[src/rtl/muldiv_ctrl.sv]
// muldiv_ctrl: HI/LO controller for the MIPS multiply unit.
// Sequences an iterative unsigned multiplier through its start/ready handshake.
// Applies the signed-operand fix-up and owns the architectural HI/LO registers.
// Stalls the EX stage while a product is outstanding.
module muldiv_ctrl #(
  parameter int TIMEOUT = 40
) (
  input  logic        clk,
  input  logic        rst_n,
  input  logic        op_valid,
  input  logic [2:0]  op_code,
  input  logic [31:0] op_rs,
  input  logic [31:0] op_rt,
  output logic        stall,
  output logic [31:0] rd_data,
  output logic        rd_valid,
  output logic        busy,
  output logic        mul_start,
  output logic [31:0] mul_a,
  output logic [31:0] mul_b,
  input  logic        mul_ready,
  input  logic [63:0] mul_product,
  output logic [31:0] hi,
  output logic [31:0] lo,
  output logic        mul_err
);

  localparam int CW = $clog2(TIMEOUT + 1);

  localparam logic [2:0] OP_MULT  = 3'b000;
  localparam logic [2:0] OP_MULTU = 3'b001;
  localparam logic [2:0] OP_MFHI  = 3'b010;
  localparam logic [2:0] OP_MFLO  = 3'b011;
  localparam logic [2:0] OP_MTHI  = 3'b100;
  localparam logic [2:0] OP_MTLO  = 3'b101;

  typedef enum logic [1:0] {
    IDLE  = 2'd0,
    ISSUE = 2'd1,
    WAIT  = 2'd2,
    FIXUP = 2'd3
  } state_t;

  state_t         state_r;
  state_t         state_next_s;
  logic           neg_r;
  logic [63:0]    temp_r;
  logic [CW-1:0]  cnt_r;
  logic [CW-1:0]  cnt_inc_s;
  logic           timeout_s;
  logic [31:0]    hi_r;
  logic [31:0]    lo_r;
  logic [31:0]    mul_a_r;
  logic [31:0]    mul_b_r;
  logic           mul_err_r;
  logic           valid_op_s;
  logic           busy_s;
  logic           accept_s;
  logic           mult_acc_s;

  // Unsigned magnitude of a 32-bit two's complement value; 0x80000000 stays 2^31.
  function automatic logic [31:0] mag32(input logic [31:0] x);
    logic [31:0] r;
    if (x[31]) begin
      r = ~x + 32'd1;
    end else begin
      r = x;
    end
    return r;
  endfunction

  // Full 64-bit two's complement negation of the unsigned product.
  function automatic logic [63:0] neg64(input logic [63:0] x);
    return ~x + 64'd1;
  endfunction

  // Op decode: stall, accept and the combinational MFHI/MFLO read port.
  always_comb begin
    busy_s     = (state_r != IDLE);
    valid_op_s = op_valid & ~(op_code[2] & op_code[1]);
    // Reset forces the read port and stall low even with an op presented.
    accept_s   = valid_op_s & ~busy_s & rst_n;
    stall      = valid_op_s & busy_s & rst_n;
    mult_acc_s = accept_s & ((op_code == OP_MULT) | (op_code == OP_MULTU));
    rd_valid   = 1'b0;
    rd_data    = 32'd0;
    if (accept_s && (op_code == OP_MFHI)) begin
      rd_valid = 1'b1;
      rd_data  = hi_r;
    end else if (accept_s && (op_code == OP_MFLO)) begin
      rd_valid = 1'b1;
      rd_data  = lo_r;
    end else begin
      rd_valid = 1'b0;
      rd_data  = 32'd0;
    end
  end

  // Next-state logic; the watchdog aborts on the WAIT cycle the counter reaches TIMEOUT.
  always_comb begin
    state_next_s = state_r;
    cnt_inc_s    = cnt_r + {{(CW-1){1'b0}}, 1'b1};
    timeout_s    = 1'b0;
    case (state_r)
      IDLE: begin
        if (mult_acc_s) begin
          state_next_s = ISSUE;
        end else begin
          state_next_s = IDLE;
        end
      end
      ISSUE: begin
        state_next_s = WAIT;
      end
      WAIT: begin
        if (mul_ready) begin
          state_next_s = FIXUP;
        end else if (cnt_inc_s == CW'(TIMEOUT)) begin
          timeout_s    = 1'b1;
          state_next_s = IDLE;
        end else begin
          state_next_s = WAIT;
        end
      end
      FIXUP: begin
        state_next_s = IDLE;
      end
      default: begin
        state_next_s = IDLE;
      end
    endcase
  end

  // FSM state register.
  always_ff @(posedge clk or negedge rst_n) begin
    if (!rst_n) begin
      state_r <= IDLE;
    end else begin
      state_r <= state_next_s;
    end
  end

  // Operand capture, watchdog, product capture and HI/LO update per state.
  always_ff @(posedge clk or negedge rst_n) begin
    if (!rst_n) begin
      neg_r     <= 1'b0;
      mul_a_r   <= 32'd0;
      mul_b_r   <= 32'd0;
      temp_r    <= 64'd0;
      cnt_r     <= {CW{1'b0}};
      hi_r      <= 32'd0;
      lo_r      <= 32'd0;
      mul_err_r <= 1'b0;
    end else begin
      case (state_r)
        IDLE: begin
          if (mult_acc_s) begin
            neg_r   <= (op_code == OP_MULT) & (op_rs[31] ^ op_rt[31]);
            mul_a_r <= (op_code == OP_MULT) ? mag32(op_rs) : op_rs;
            mul_b_r <= (op_code == OP_MULT) ? mag32(op_rt) : op_rt;
          end else if (accept_s && (op_code == OP_MTHI)) begin
            hi_r <= op_rs;
          end else if (accept_s && (op_code == OP_MTLO)) begin
            lo_r <= op_rs;
          end else begin
            neg_r <= neg_r;
          end
        end
        ISSUE: begin
          cnt_r <= {CW{1'b0}};
        end
        WAIT: begin
          if (mul_ready) begin
            temp_r <= mul_product;
          end else begin
            cnt_r <= cnt_inc_s;
            if (timeout_s) begin
              mul_err_r <= 1'b1;
            end
          end
        end
        FIXUP: begin
          {hi_r, lo_r} <= neg_r ? neg64(temp_r) : temp_r;
        end
        default: begin
          cnt_r <= {CW{1'b0}};
        end
      endcase
    end
  end

  assign busy      = busy_s;
  assign mul_start = (state_r == ISSUE);
  assign mul_a     = mul_a_r;
  assign mul_b     = mul_b_r;
  assign hi        = hi_r;
  assign lo        = lo_r;
  assign mul_err   = mul_err_r;

endmodule

[config.mk]
export PLATFORM = asap7
export DESIGN_NAME = muldiv_ctrl
export DESIGN_NICKNAME = d
export VERILOG_FILES = /design/src/rtl/muldiv_ctrl.sv
export SDC_FILE = /design/constraint.sdc
export NUM_CORES = 1
export LEC_CHECK = 0
export ABC_CLOCK_PERIOD_IN_PS = 310
export BUFFER_PORTS_ARGS = -buffer_cell BUFx2_ASAP7_75t_R
export CAP_MARGIN = 0
export CORE_UTILIZATION = 30
export CORNER = TC
export CTS_BUF_LIST = BUFx8_ASAP7_75t_R
export DETAILED_ROUTE_END_ITERATION = 8
export PLACE_DENSITY = 0.53
export SETUP_SLACK_MARGIN = 20.0
export SYNTH_ARGS = -nofsm -noshare
export SYNTH_HDL_FRONTEND = slang
export SYNTH_SLANG_ARGS = --single-unit
[constraint.sdc]
# times in ps, capacitances in fF
create_clock -name clk -period 310 [get_ports clk]
set_input_delay 62 -clock clk [delete_from_list [all_inputs] [get_ports clk]]
set_output_delay 62 -clock clk [all_outputs]
set_load 2 [all_outputs]
==> flow_metrics.env, run 1 <==
export IMPL_max_freq_ghz=2.74
export IMPL_hold_viol_final=0
export IMPL_violations="setup timing"
export IMPL_worstReg2RegStart="state_r[1]"
export IMPL_grt_max_degree=116
export IMPL_power_density_nw_per_um2=19100
export IMPL_p_leak_nw=230
export IMPL_crit_required_ps=248
export IMPL_die_area_um2=751
export IMPL_finalPower_mw=5.17
export IMPL_ir_drop_mv=5.30
export IMPL_rr_endpoint="hi[3]"
export IMPL_ant_nets=0
export IMPL_grt_ovfl_total=0
export IMPL_max_slew_margin_rel_pct=9.73
export IMPL_switchingPower_mw=1.93
export IMPL_die_x_um=27.4
export IMPL_critPathLaunchType="flip-flop"
export IMPL_hpwl_mm=5.00
export IMPL_yosysUniqueCellTypes=43
export IMPL_final_cell_area_um2=271
export IMPL_critPathKind="flip-flop to output pin"
export IMPL_setup_viol=47
export IMPL_period_needed_ps=365
export IMPL_synth_top_cell_area_share_pct=39.6
export IMPL_core_area_um2=636
export IMPL_grt_pass1_vias=15400
export IMPL_drtIter0Drc=379
export IMPL_gp_congestion=0.586
export IMPL_cts_tree="done"
export IMPL_synth_area_leaders="DFFASRHQNx1 40%, AO21x1 5.9%, OA21x2 4.9%"
export IMPL_layout_setup_ws_ps=-54.6
export IMPL_hp_class="input pin to flip-flop"
export IMPL_finalCritPeriodShare_pct=118
export IMPL_io_buffers=299
export IMPL_num_vias=17100
export IMPL_cts_buffers=28
export IMPL_p_comb_share_pct=56.1
export IMPL_cp_end_kind="output pin"
export IMPL_root_buffer="BUFx8"
export IMPL_drc_errors=0
export IMPL_reg2reg_depth=8
export IMPL_h_tree_depth=1
export IMPL_finalClockSkew_ps=5.95
export IMPL_hold_end="mul_b[15]"
export IMPL_avgSynthCellArea_um2=0.136
export IMPL_p_int_mw=3.24
export IMPL_initial_core_util_pct=30.4
export IMPL_hp_start="op_rt[15]"
export IMPL_wl_mm=6.51
export IMPL_routedWlPerCell_um=2.65
export IMPL_tightestPinTransition_ps=289
export IMPL_die_y_um=27.4
export IMPL_syn2layout_area_growth_pct=39.9
export IMPL_status="complete, but fails checks"
export IMPL_syn_cell_area_um2=194
export IMPL_fp_row_count=93
export IMPL_drv_slew=0
export IMPL_synthCells=1425
export IMPL_cp_arrival_ps=303
export IMPL_clk_pin_slew_ps=15
export IMPL_diodes=0
export IMPL_rsz0062_at_grt="yes"
export IMPL_rrSetupSlack_ps=-6
export IMPL_dp_cells=2271
export IMPL_switching_share_pct=37.3
export IMPL_clk_latency_ps=86
export IMPL_ys_seq_elements=202
export IMPL_power_frac_clock_pct=13.0
export IMPL_whs_path_depth=3
export IMPL_yosys_warnings=1
export IMPL_ios=300
export IMPL_crit_fanout=12
export IMPL_cts_sinks=202
export IMPL_grtUsageTotal_pct=10.0
export IMPL_drive_gt1_share_pct=50.4
export IMPL_seq_area_frac_synth_pct=39.6
export IMPL_first_pass_iters=4
export IMPL_post_dp_cell_area_um2=244
export IMPL_yosys_most_used_dff="DFFASRHQNx1"
export IMPL_p_seq_share_pct=30.9
export IMPL_grt_pass1_wl_mm=9.35
export IMPL_viasPerCell=6.96
export IMPL_yosys_area_top_type="DFFASRHQNx1"
export IMPL_maxCapViolations=0
export IMPL_synthArstFlopShare_pct=100
export IMPL_hold_ws_ps=7.52
export IMPL_stdcell_count=2455
export IMPL_ctsLongestPathBuffers=3
export IMPL_finalNetCount=2338
routing by layer:
layer	vias up	global-route usage [%]	routed length (µm)
M4	248	2.81	584
M5	2	3.02	321
M3	986	20.4	3180
M2	9577	22.5	2420
M7	-	0	0
M1	6274	-	-
M6	0	0	0
stage by stage:
step                worst slack, ps  utilization (%)  setup TNS [ps]
floorplan                     -3.92                -           -19.0
global placement              -20.4             38.4            -139
detailed placement            -21.6             38.4            -192
CTS                           -57.6             41.7           -1804
global route                  -65.1             42.6           -2220
finish                        -54.6             42.6           -1708
cells in the mapped netlist (21+ instances only):
master       count
OR3x1           51
BUFx2           83
NOR2x1          87
OR4x1           21
AND3x1          52
OR2x2           59
OA21x2          92
AO21x1         131
XNOR2x2         48
DFFASRHQNx1    202
INVx1          148
AND4x1          49
AOI21x1         40
XOR2x2          53
OA211x2         75
AND2x2          39
NAND2x1         83
layout make-up:
cell class | instances | area (µm²)
multi-input combinational | 979 | 107
clock buffer | 33 | 5.77
tie | 202 | 8.84
fill | 3350 | 365
inverter | 148 | 6.53
sequential | 202 | 76.6
clock inverter | 16 | 1.11
timing repair buffer | 642 | 58.5
tap | 233 | 6.79
power by group through the flow:
stage | Clock [mW] | Combinational [mW] | Sequential, mW
after detailed placement | 0 | 2.63 | 1.62
after floorplan | 0 | 1.72 | 1.62
final | 0.673 | 2.90 | 1.59
after CTS | 0.682 | 2.81 | 1.60
after global placement | 0 | 2.62 | 1.62
after global routing | 0.711 | 3.02 | 1.62
worst max-delay path by stage:
stage | from | end | slack [ps] | cells after the start
after floorplan | temp_r[1] | hi[9] | -4 | 7
after global placement | op_rs[4] | mul_a[23] | -20 | 8
after detailed placement | op_rs[4] | mul_a[23] | -22 | 8
after CTS | state_r[1] | rd_data[18] | -58 | 5
after global routing | state_r[1] | rd_data[15] | -65 | 5
final | state_r[1] | rd_data[15] | -55 | 5
registers in the layout (all words and copies together) (netlist names):
signal / flops
hi: 32
neg_r: 1
temp_r: 64
mul_a: 32
lo: 32
mul_b: 32
cnt_r: 6
mul_err: 1
state_r: 2
logic make-up after synthesis:
family          count (synthesis)  synth area share, %
simple gates                  483                 23.1
compound gates                392                 21.5
buf+inv                       243                 7.11
flops                         202                 39.6
xor+xnor                      104                 8.64
other cells                     1               0.0226
worst max-delay path, cell delays in order (launching register included):
cell	delay (ps)
DFFASRHQNx1	62
AND4x1	39
AND3x4	37
BUFx6f	23
OA211x2	32
BUFx6f	17
repair_timing:
item                                    in CTS  in global routing
setup buffers                               39                 16
cloned                                       8                  8
resized for setup                          122                 72
hold endpoints to repair                    74                  0
pin swaps                                   57                 59
hold buffers                                64                  0
endpoints found under the setup margin      77                205
cells in the final DEF, fill, tap and decap left out, types with 42 or more instances in the layout:
master and count:
BUFx6f 63, INVx1 152, BUFx2 327, BUFx3 226
AO21x1 130, NOR2x1 83, TIEHIx1 202, NAND2x1 72
OA211x2 75, DFFASRHQNx1 202, OR2x2 58, AND4x1 42
OR3x1 50, XNOR2x2 48, XOR2x2 53, OA21x2 92
(Power assumes the default switching activity.)
==> inputs of run 2 (changes only) <==
--- a/config.mk
+++ b/config.mk
@@ -8,11 +8,11 @@
 export ABC_CLOCK_PERIOD_IN_PS = 310
 export BUFFER_PORTS_ARGS = -buffer_cell BUFx2_ASAP7_75t_R
 export CAP_MARGIN = 0
-export CORE_UTILIZATION = 30
+export CORE_UTILIZATION = 52
 export CORNER = TC
 export CTS_BUF_LIST = BUFx8_ASAP7_75t_R
 export DETAILED_ROUTE_END_ITERATION = 8
-export PLACE_DENSITY = 0.53
+export PLACE_DENSITY = 0.81
 export SETUP_SLACK_MARGIN = 20.0
 export SYNTH_ARGS = -nofsm -noshare
 export SYNTH_HDL_FRONTEND = slang
==> flow_metrics.env, run 2 (synthesized netlist as in run 1, its figures left out) <==
export IMPL_status="complete, but fails checks"
export IMPL_violations="setup timing"
export IMPL_cp_arrival_ps=301
export IMPL_whs_path_depth=3
export IMPL_p_leak_nw=232
export IMPL_drive_gt1_share_pct=50.0
export IMPL_slowest_stage="DFFASRHQNx1"
export IMPL_p_int_mw=3.24
export IMPL_ant_nets=0
export IMPL_ir_drop_mv=6.26
export IMPL_wl_m3_mm=2.98
export IMPL_final_common_cell="BUFx2"
export IMPL_drv_slew=0
export IMPL_cts_tree="done"
export IMPL_p_comb_share_pct=56.5
export IMPL_grt_ovfl_total=0
export IMPL_reg2reg_depth=10
export IMPL_grt_max_degree=105
export IMPL_drtIter0Drc=455
export IMPL_fp_row_count=71
export IMPL_io_buffers=299
export IMPL_first_pass_iters=4
export IMPL_die_x_um=21.3
export IMPL_core_area_um2=369
export IMPL_power_density_nw_per_um2=19300
export IMPL_ios=300
export IMPL_critPathKind="flip-flop to output pin"
export IMPL_busiest_layer="M2"
export IMPL_switching_share_pct=37.2
export IMPL_routedWlPerCell_um=2.54
export IMPL_gp_congestion=0.612
export IMPL_die_area_um2=453
export IMPL_rr_endpoint="hi[20]"
export IMPL_cp_end_kind="output pin"
export IMPL_maxCapViolations=0
export IMPL_cts_buffers=26
export IMPL_root_buffer="BUFx8"
export IMPL_max_freq_ghz=2.76
export IMPL_layout_setup_ws_ps=-52.8
export IMPL_h_tree_depth=1
export IMPL_hp_start="op_rt[20]"
export IMPL_cts_sinks=202
export IMPL_setup_viol=78
export IMPL_hold_end="mul_b[20]"
export IMPL_worstReg2RegStart="state_r[0]"
export IMPL_cp_top_family="simple AND/OR/NAND/NOR gates"
export IMPL_critPathLaunchType="flip-flop"
export IMPL_rrSetupSlack_ps=-13
export IMPL_syn2layout_area_growth_pct=38.2
export IMPL_initial_core_util_pct=52.5
export IMPL_period_needed_ps=363
export IMPL_grtUsageTotal_pct=14.8
export IMPL_power_frac_clock_pct=12.6
export IMPL_hp_class="input pin to flip-flop"
export IMPL_hold_viol_final=0
export IMPL_largest_register_ffs=64
export IMPL_max_slew_margin_rel_pct=28.0
export IMPL_m4_usage_pct=4.60
export IMPL_num_vias=17700
export IMPL_finalNetCount=2342
export IMPL_wl_m2_mm=1.73
export IMPL_diodes=0
export IMPL_hold_ws_ps=6.16
export IMPL_tightestPinTransition_ps=230
export IMPL_final_util_pct=72.6
export IMPL_grt_pass1_vias=15600
export IMPL_crit_fanout=5
export IMPL_gr_usage_m3_pct=30.8
export IMPL_grt_pass1_wl_mm=8.56
export IMPL_wl_m4_um=973
export IMPL_ctsLongestPathBuffers=3
export IMPL_die_y_um=21.3
export IMPL_tns_ps=-1775
export IMPL_finalClockSkew_ps=6.97
export IMPL_path_cells="AND4x2, AND3x4, BUFx6f, OA211x2, BUFx6f"
export IMPL_rsz0062_at_grt="yes"
export IMPL_largest_register="temp_r"
export IMPL_drc_errors=0
export IMPL_critPathMaxStageDelay_ps=60
export IMPL_viasPerCell=7.49
export IMPL_m2_usage_pct=32.8
export IMPL_crit_required_ps=248
export IMPL_finalCritPeriodShare_pct=117
export IMPL_critPathMostFrequentCell="BUFx6f"
export IMPL_clk_latency_ps=85
export IMPL_final_cell_mix="331 x BUFx2, 215 x BUFx3, 202 x DFFASRHQNx1, 202 x TIEHIx1, 151 x INVx1"
export IMPL_hpwl_mm=4.33
export IMPL_cp_buffers_inverters=2
export IMPL_switchingPower_mw=1.92
export IMPL_clk_pin_slew_ps=15
export IMPL_wl_mm=6.00
export IMPL_p_seq_share_pct=31.0
## run 2: changes by cell type in the layout (fill, tap and decap cells not counted), sizes merged
cell / before / now
INV: 163 / 160
CKINVDC: 1 / 0
BUF: 675 / 679
AND2: 39 / 40
## run 2: power by group through the flow
stage / Combinational [mW] / Sequential, mW / Clock, mW
6_report: 2.92 / 1.60 / 0.649
5_1_grt: 3.02 / 1.62 / 0.675
4_1_cts: 2.75 / 1.59 / 0.646
3_5_place_dp: 2.57 / 1.62 / 0
3_3_place_gp: 2.55 / 1.61 / 0
2_1_floorplan: 1.72 / 1.62 / 0
## run 2: final cells by class
type / instances / area, µm²
Inverter: 148 / 6.55
Clock buffer: 32 / 5.60
Clock inverter: 12 / 0.685
Fill cell: 1750 / 101
Tap cell: 142 / 4.14
Timing Repair Buffer: 647 / 59.5
Multi-Input combinational cell: 980 / 106
Tie cell: 202 / 8.84
Sequential cell: 202 / 76.6
## run 2: repair_timing
action / 4_1_cts / 5_1_grt
setup endpoints to repair: 70 / 124
pin swaps: 61 / 59
setup buffers: 47 / 27
hold buffers: 63 / 0
gates cloned: 5 / 17
endpoints found under the hold margin: 63 / 0
gates resized for setup: 101 / 89
## run 2: worst register-to-register path, stage delays in order (launching register included)
cell and delay (ps):
DFFASRHQNx1 60, AND4x2 44, BUFx3 22, BUFx6f 17, AND4x2 44, BUFx6f 27
BUFx12f 20, NAND2x1 10, OA211x2 36, NOR2x1 11, AO21x1 16
## run 2: metrics by stage
stage | setup WS [ps] | instance area [µm²] | instances | total power [mW]
floorplan | -3.92 | 203 | 1626 | 3.34
detailed placement | -15.4 | 240 | 2162 | 4.19
global placement | -12.8 | 240 | 2162 | 4.16
finish | -52.8 | 268 | 2365 | 5.16
global route | -60.0 | 268 | 2365 | 5.31
CTS | -52.4 | 259 | 2321 | 4.99
## run 2: how the worst max path moves through the flow
stage | startpoint | to | cells past startpoint
CTS | state_r[0] | rd_data[2] | 5
floorplan | temp_r[1] | hi[9] | 7
global placement | op_rs[3] | mul_a[28] | 7
finish | state_r[0] | rd_data[28] | 5
global route | state_r[0] | rd_data[18] | 5
detailed placement | op_rt[1] | mul_b[24] | 7
## run 2: metal layers
| metal | vias to the layer above | part of all wire [%] |
|---|---|---|
| M7 | - | 0 |
| M6 | 0 | 0.33 |
| M5 | 8 | 4.9 |
| M4 | 282 | 16 |
| M3 | 1790 | 50 |
| M2 | 9341 | 29 |
| M1 | 6282 | - |
==> inputs of run 3 (changes only) <==
--- a/config.mk
+++ b/config.mk
@@ -12,7 +12,7 @@
 export CORNER = TC
 export CTS_BUF_LIST = BUFx8_ASAP7_75t_R
 export DETAILED_ROUTE_END_ITERATION = 8
-export PLACE_DENSITY = 0.81
+export PLACE_DENSITY_LB_ADDON = 0.08
 export SETUP_SLACK_MARGIN = 20.0
 export SYNTH_ARGS = -nofsm -noshare
 export SYNTH_HDL_FRONTEND = slang
==> flow_metrics.env, run 3 (synthesized netlist as in run 1, its figures left out) <==
export IMPL_num_vias=17400
export IMPL_m2_usage_pct=30.4
export IMPL_die_x_um=21.3
export IMPL_critPathMaxStageDelay_ps=60
export IMPL_post_dp_cell_area_um2=239
export IMPL_cp_top_family="simple AND/OR/NAND/NOR gates"
export IMPL_crit_start="state_r[1]"
export IMPL_core_area_um2=369
export IMPL_initial_core_util_pct=52.5
export IMPL_gr_usage_m3_pct=31.4
export IMPL_routedWlPerCell_um=2.49
export IMPL_drtIter0Drc=444
export IMPL_tightestPinTransition_ps=318
export IMPL_finalCritPeriodShare_pct=116
export IMPL_cp_arrival_ps=297
export IMPL_grt_ovfl_total=0
export IMPL_ctsLongestPathBuffers=3
export IMPL_wl_mm=5.90
export IMPL_grtUsageTotal_pct=14.5
export IMPL_status="complete, but fails checks"
export IMPL_syn2layout_area_growth_pct=40.7
export IMPL_cts_tree="done"
export IMPL_worstReg2RegStart="state_r[1]"
export IMPL_gp_congestion=0.623
export IMPL_h_tree_depth=1
export IMPL_m4_usage_pct=4.43
export IMPL_setup_viol=60
export IMPL_violations="setup timing"
export IMPL_layout_setup_ws_ps=-49.3
export IMPL_rsz0062_at_grt="yes"
export IMPL_wl_m4_um=789
export IMPL_period_needed_ps=359
export IMPL_fp_row_count=71
export IMPL_final_cell_mix="347 x BUFx2, 216 x BUFx3, 202 x DFFASRHQNx1, 202 x TIEHIx1, 152 x INVx1"
export IMPL_ios=300
export IMPL_final_cell_area_um2=272
export IMPL_drive_gt1_share_pct=52.1
export IMPL_die_area_um2=453
export IMPL_slowest_stage="DFFASRHQNx1"
export IMPL_largest_register="temp_r"
export IMPL_critPathKind="flip-flop to output pin"
export IMPL_grt_pass1_wl_mm=8.39
export IMPL_path_cells="AND4x1, AND3x4, BUFx6f, OA211x2, BUFx2"
export IMPL_largest_register_ffs=64
export IMPL_max_slew_margin_rel_pct=0.632
export IMPL_clk_latency_ps=85
export IMPL_wl_m3_mm=3.06
export IMPL_hold_viol_final=0
export IMPL_cts_buffers=26
export IMPL_finalPower_mw=5.28
export IMPL_diodes=0
export IMPL_critPathLaunchType="flip-flop"
export IMPL_clk_pin_slew_ps=15
export IMPL_hp_class="input pin to asynchronous set/reset pin"
export IMPL_finalClockSkew_ps=6.33
export IMPL_crit_required_ps=248
export IMPL_ant_nets=0
export IMPL_cp_end_kind="output pin"
export IMPL_hpwl_mm=4.25
export IMPL_final_common_cell="BUFx2"
export IMPL_n_fill_cell=1896
export IMPL_drv_slew=0
export IMPL_maxCapViolations=0
export IMPL_place_ws_ps=-27.1
export IMPL_die_y_um=21.3
export IMPL_root_buffer="BUFx8"
export IMPL_crit_fanout=13
export IMPL_p_leak_nw=236
export IMPL_busiest_layer="M3"
export IMPL_viasPerCell=7.33
export IMPL_io_buffers=299
export IMPL_power_density_nw_per_um2=19400
export IMPL_tns_ps=-1534
export IMPL_ir_drop_mv=5.44
export IMPL_drc_errors=0
export IMPL_cp_buffers_inverters=2
export IMPL_max_freq_ghz=2.78
export IMPL_grt_pass1_vias=15400
export IMPL_cts_sinks=202
export IMPL_first_pass_iters=4
export IMPL_wl_m2_mm=1.75
export IMPL_finalNetCount=2350
export IMPL_grt_max_degree=137
[run 3: changes by cell type in the layout (fill, tap and decap cells not counted), moves of 8 or more]
| cell | change |
|---|---|
| BUFx2 | +16 |
| BUFx12f | +10 |
| NAND2x1 | -8 |
| BUFx6f | -22 |
| NOR2x1 | -29 |
| NOR2x2 | +29 |
| NAND2x2 | +8 |
[run 3: cell type report]
cell class | count | area [µm²] | share of cell area [%]
tap | 142 | 4.14 | 1.52
clock buffer | 31 | 5.42 | 1.99
timing repair buffer | 654 | 60.9 | 22.4
multi-input combinational | 981 | 109 | 40.1
sequential | 202 | 76.6 | 28.1
inverter | 148 | 6.60 | 2.43
tie | 202 | 8.84 | 3.25
clock inverter | 13 | 0.758 | 0.278
[run 3: layer usage]
metal | share of wire, % | up-vias
M1 | - | 6300
M2 | 30 | 9355
M3 | 52 | 1452
M4 | 13 | 276
M5 | 5.1 | 4
M6 | 0 | 4
M7 | 0.017 | -
[run 3: per-stage QoR]
step,hold WS (ps),std cells,util [%]
2_1_floorplan,40.8,1626,-
3_3_place_gp,56.1,2154,65.0
3_5_place_dp,57.4,2154,65.0
4_1_cts,4.95,2314,70.2
5_1_grt,4.78,2373,73.9
6_report,5.83,2373,73.9
[run 3: path summary, 6_finish.rpt]
path,endpoint,slack (ps),cells past startpoint
max in group asynchronous,temp_r[7],141,3
min,mul_a[14],6,2
min reg2reg,mul_err,58,1
min in group clk,mul_a[12],9,3
max,rd_data[19],-49,5
max reg2reg,hi[20],-8,10
[run 3: where the power goes]
group | switching (mW) | leakage, nW | internal [mW]
sequential | 0.267 | 35.8 | 1.33
combinational | 1.41 | 192 | 1.64
clock | 0.290 | 8.07 | 0.348
[run 3: what timing repair did]
action,in CTS,in global routing
setup buffers,48,37
hold buffers,63,0
pin swaps,61,89
hold endpoints to repair,63,0
cloned,5,23
setup endpoints to repair,71,153
gates resized for setup,84,152
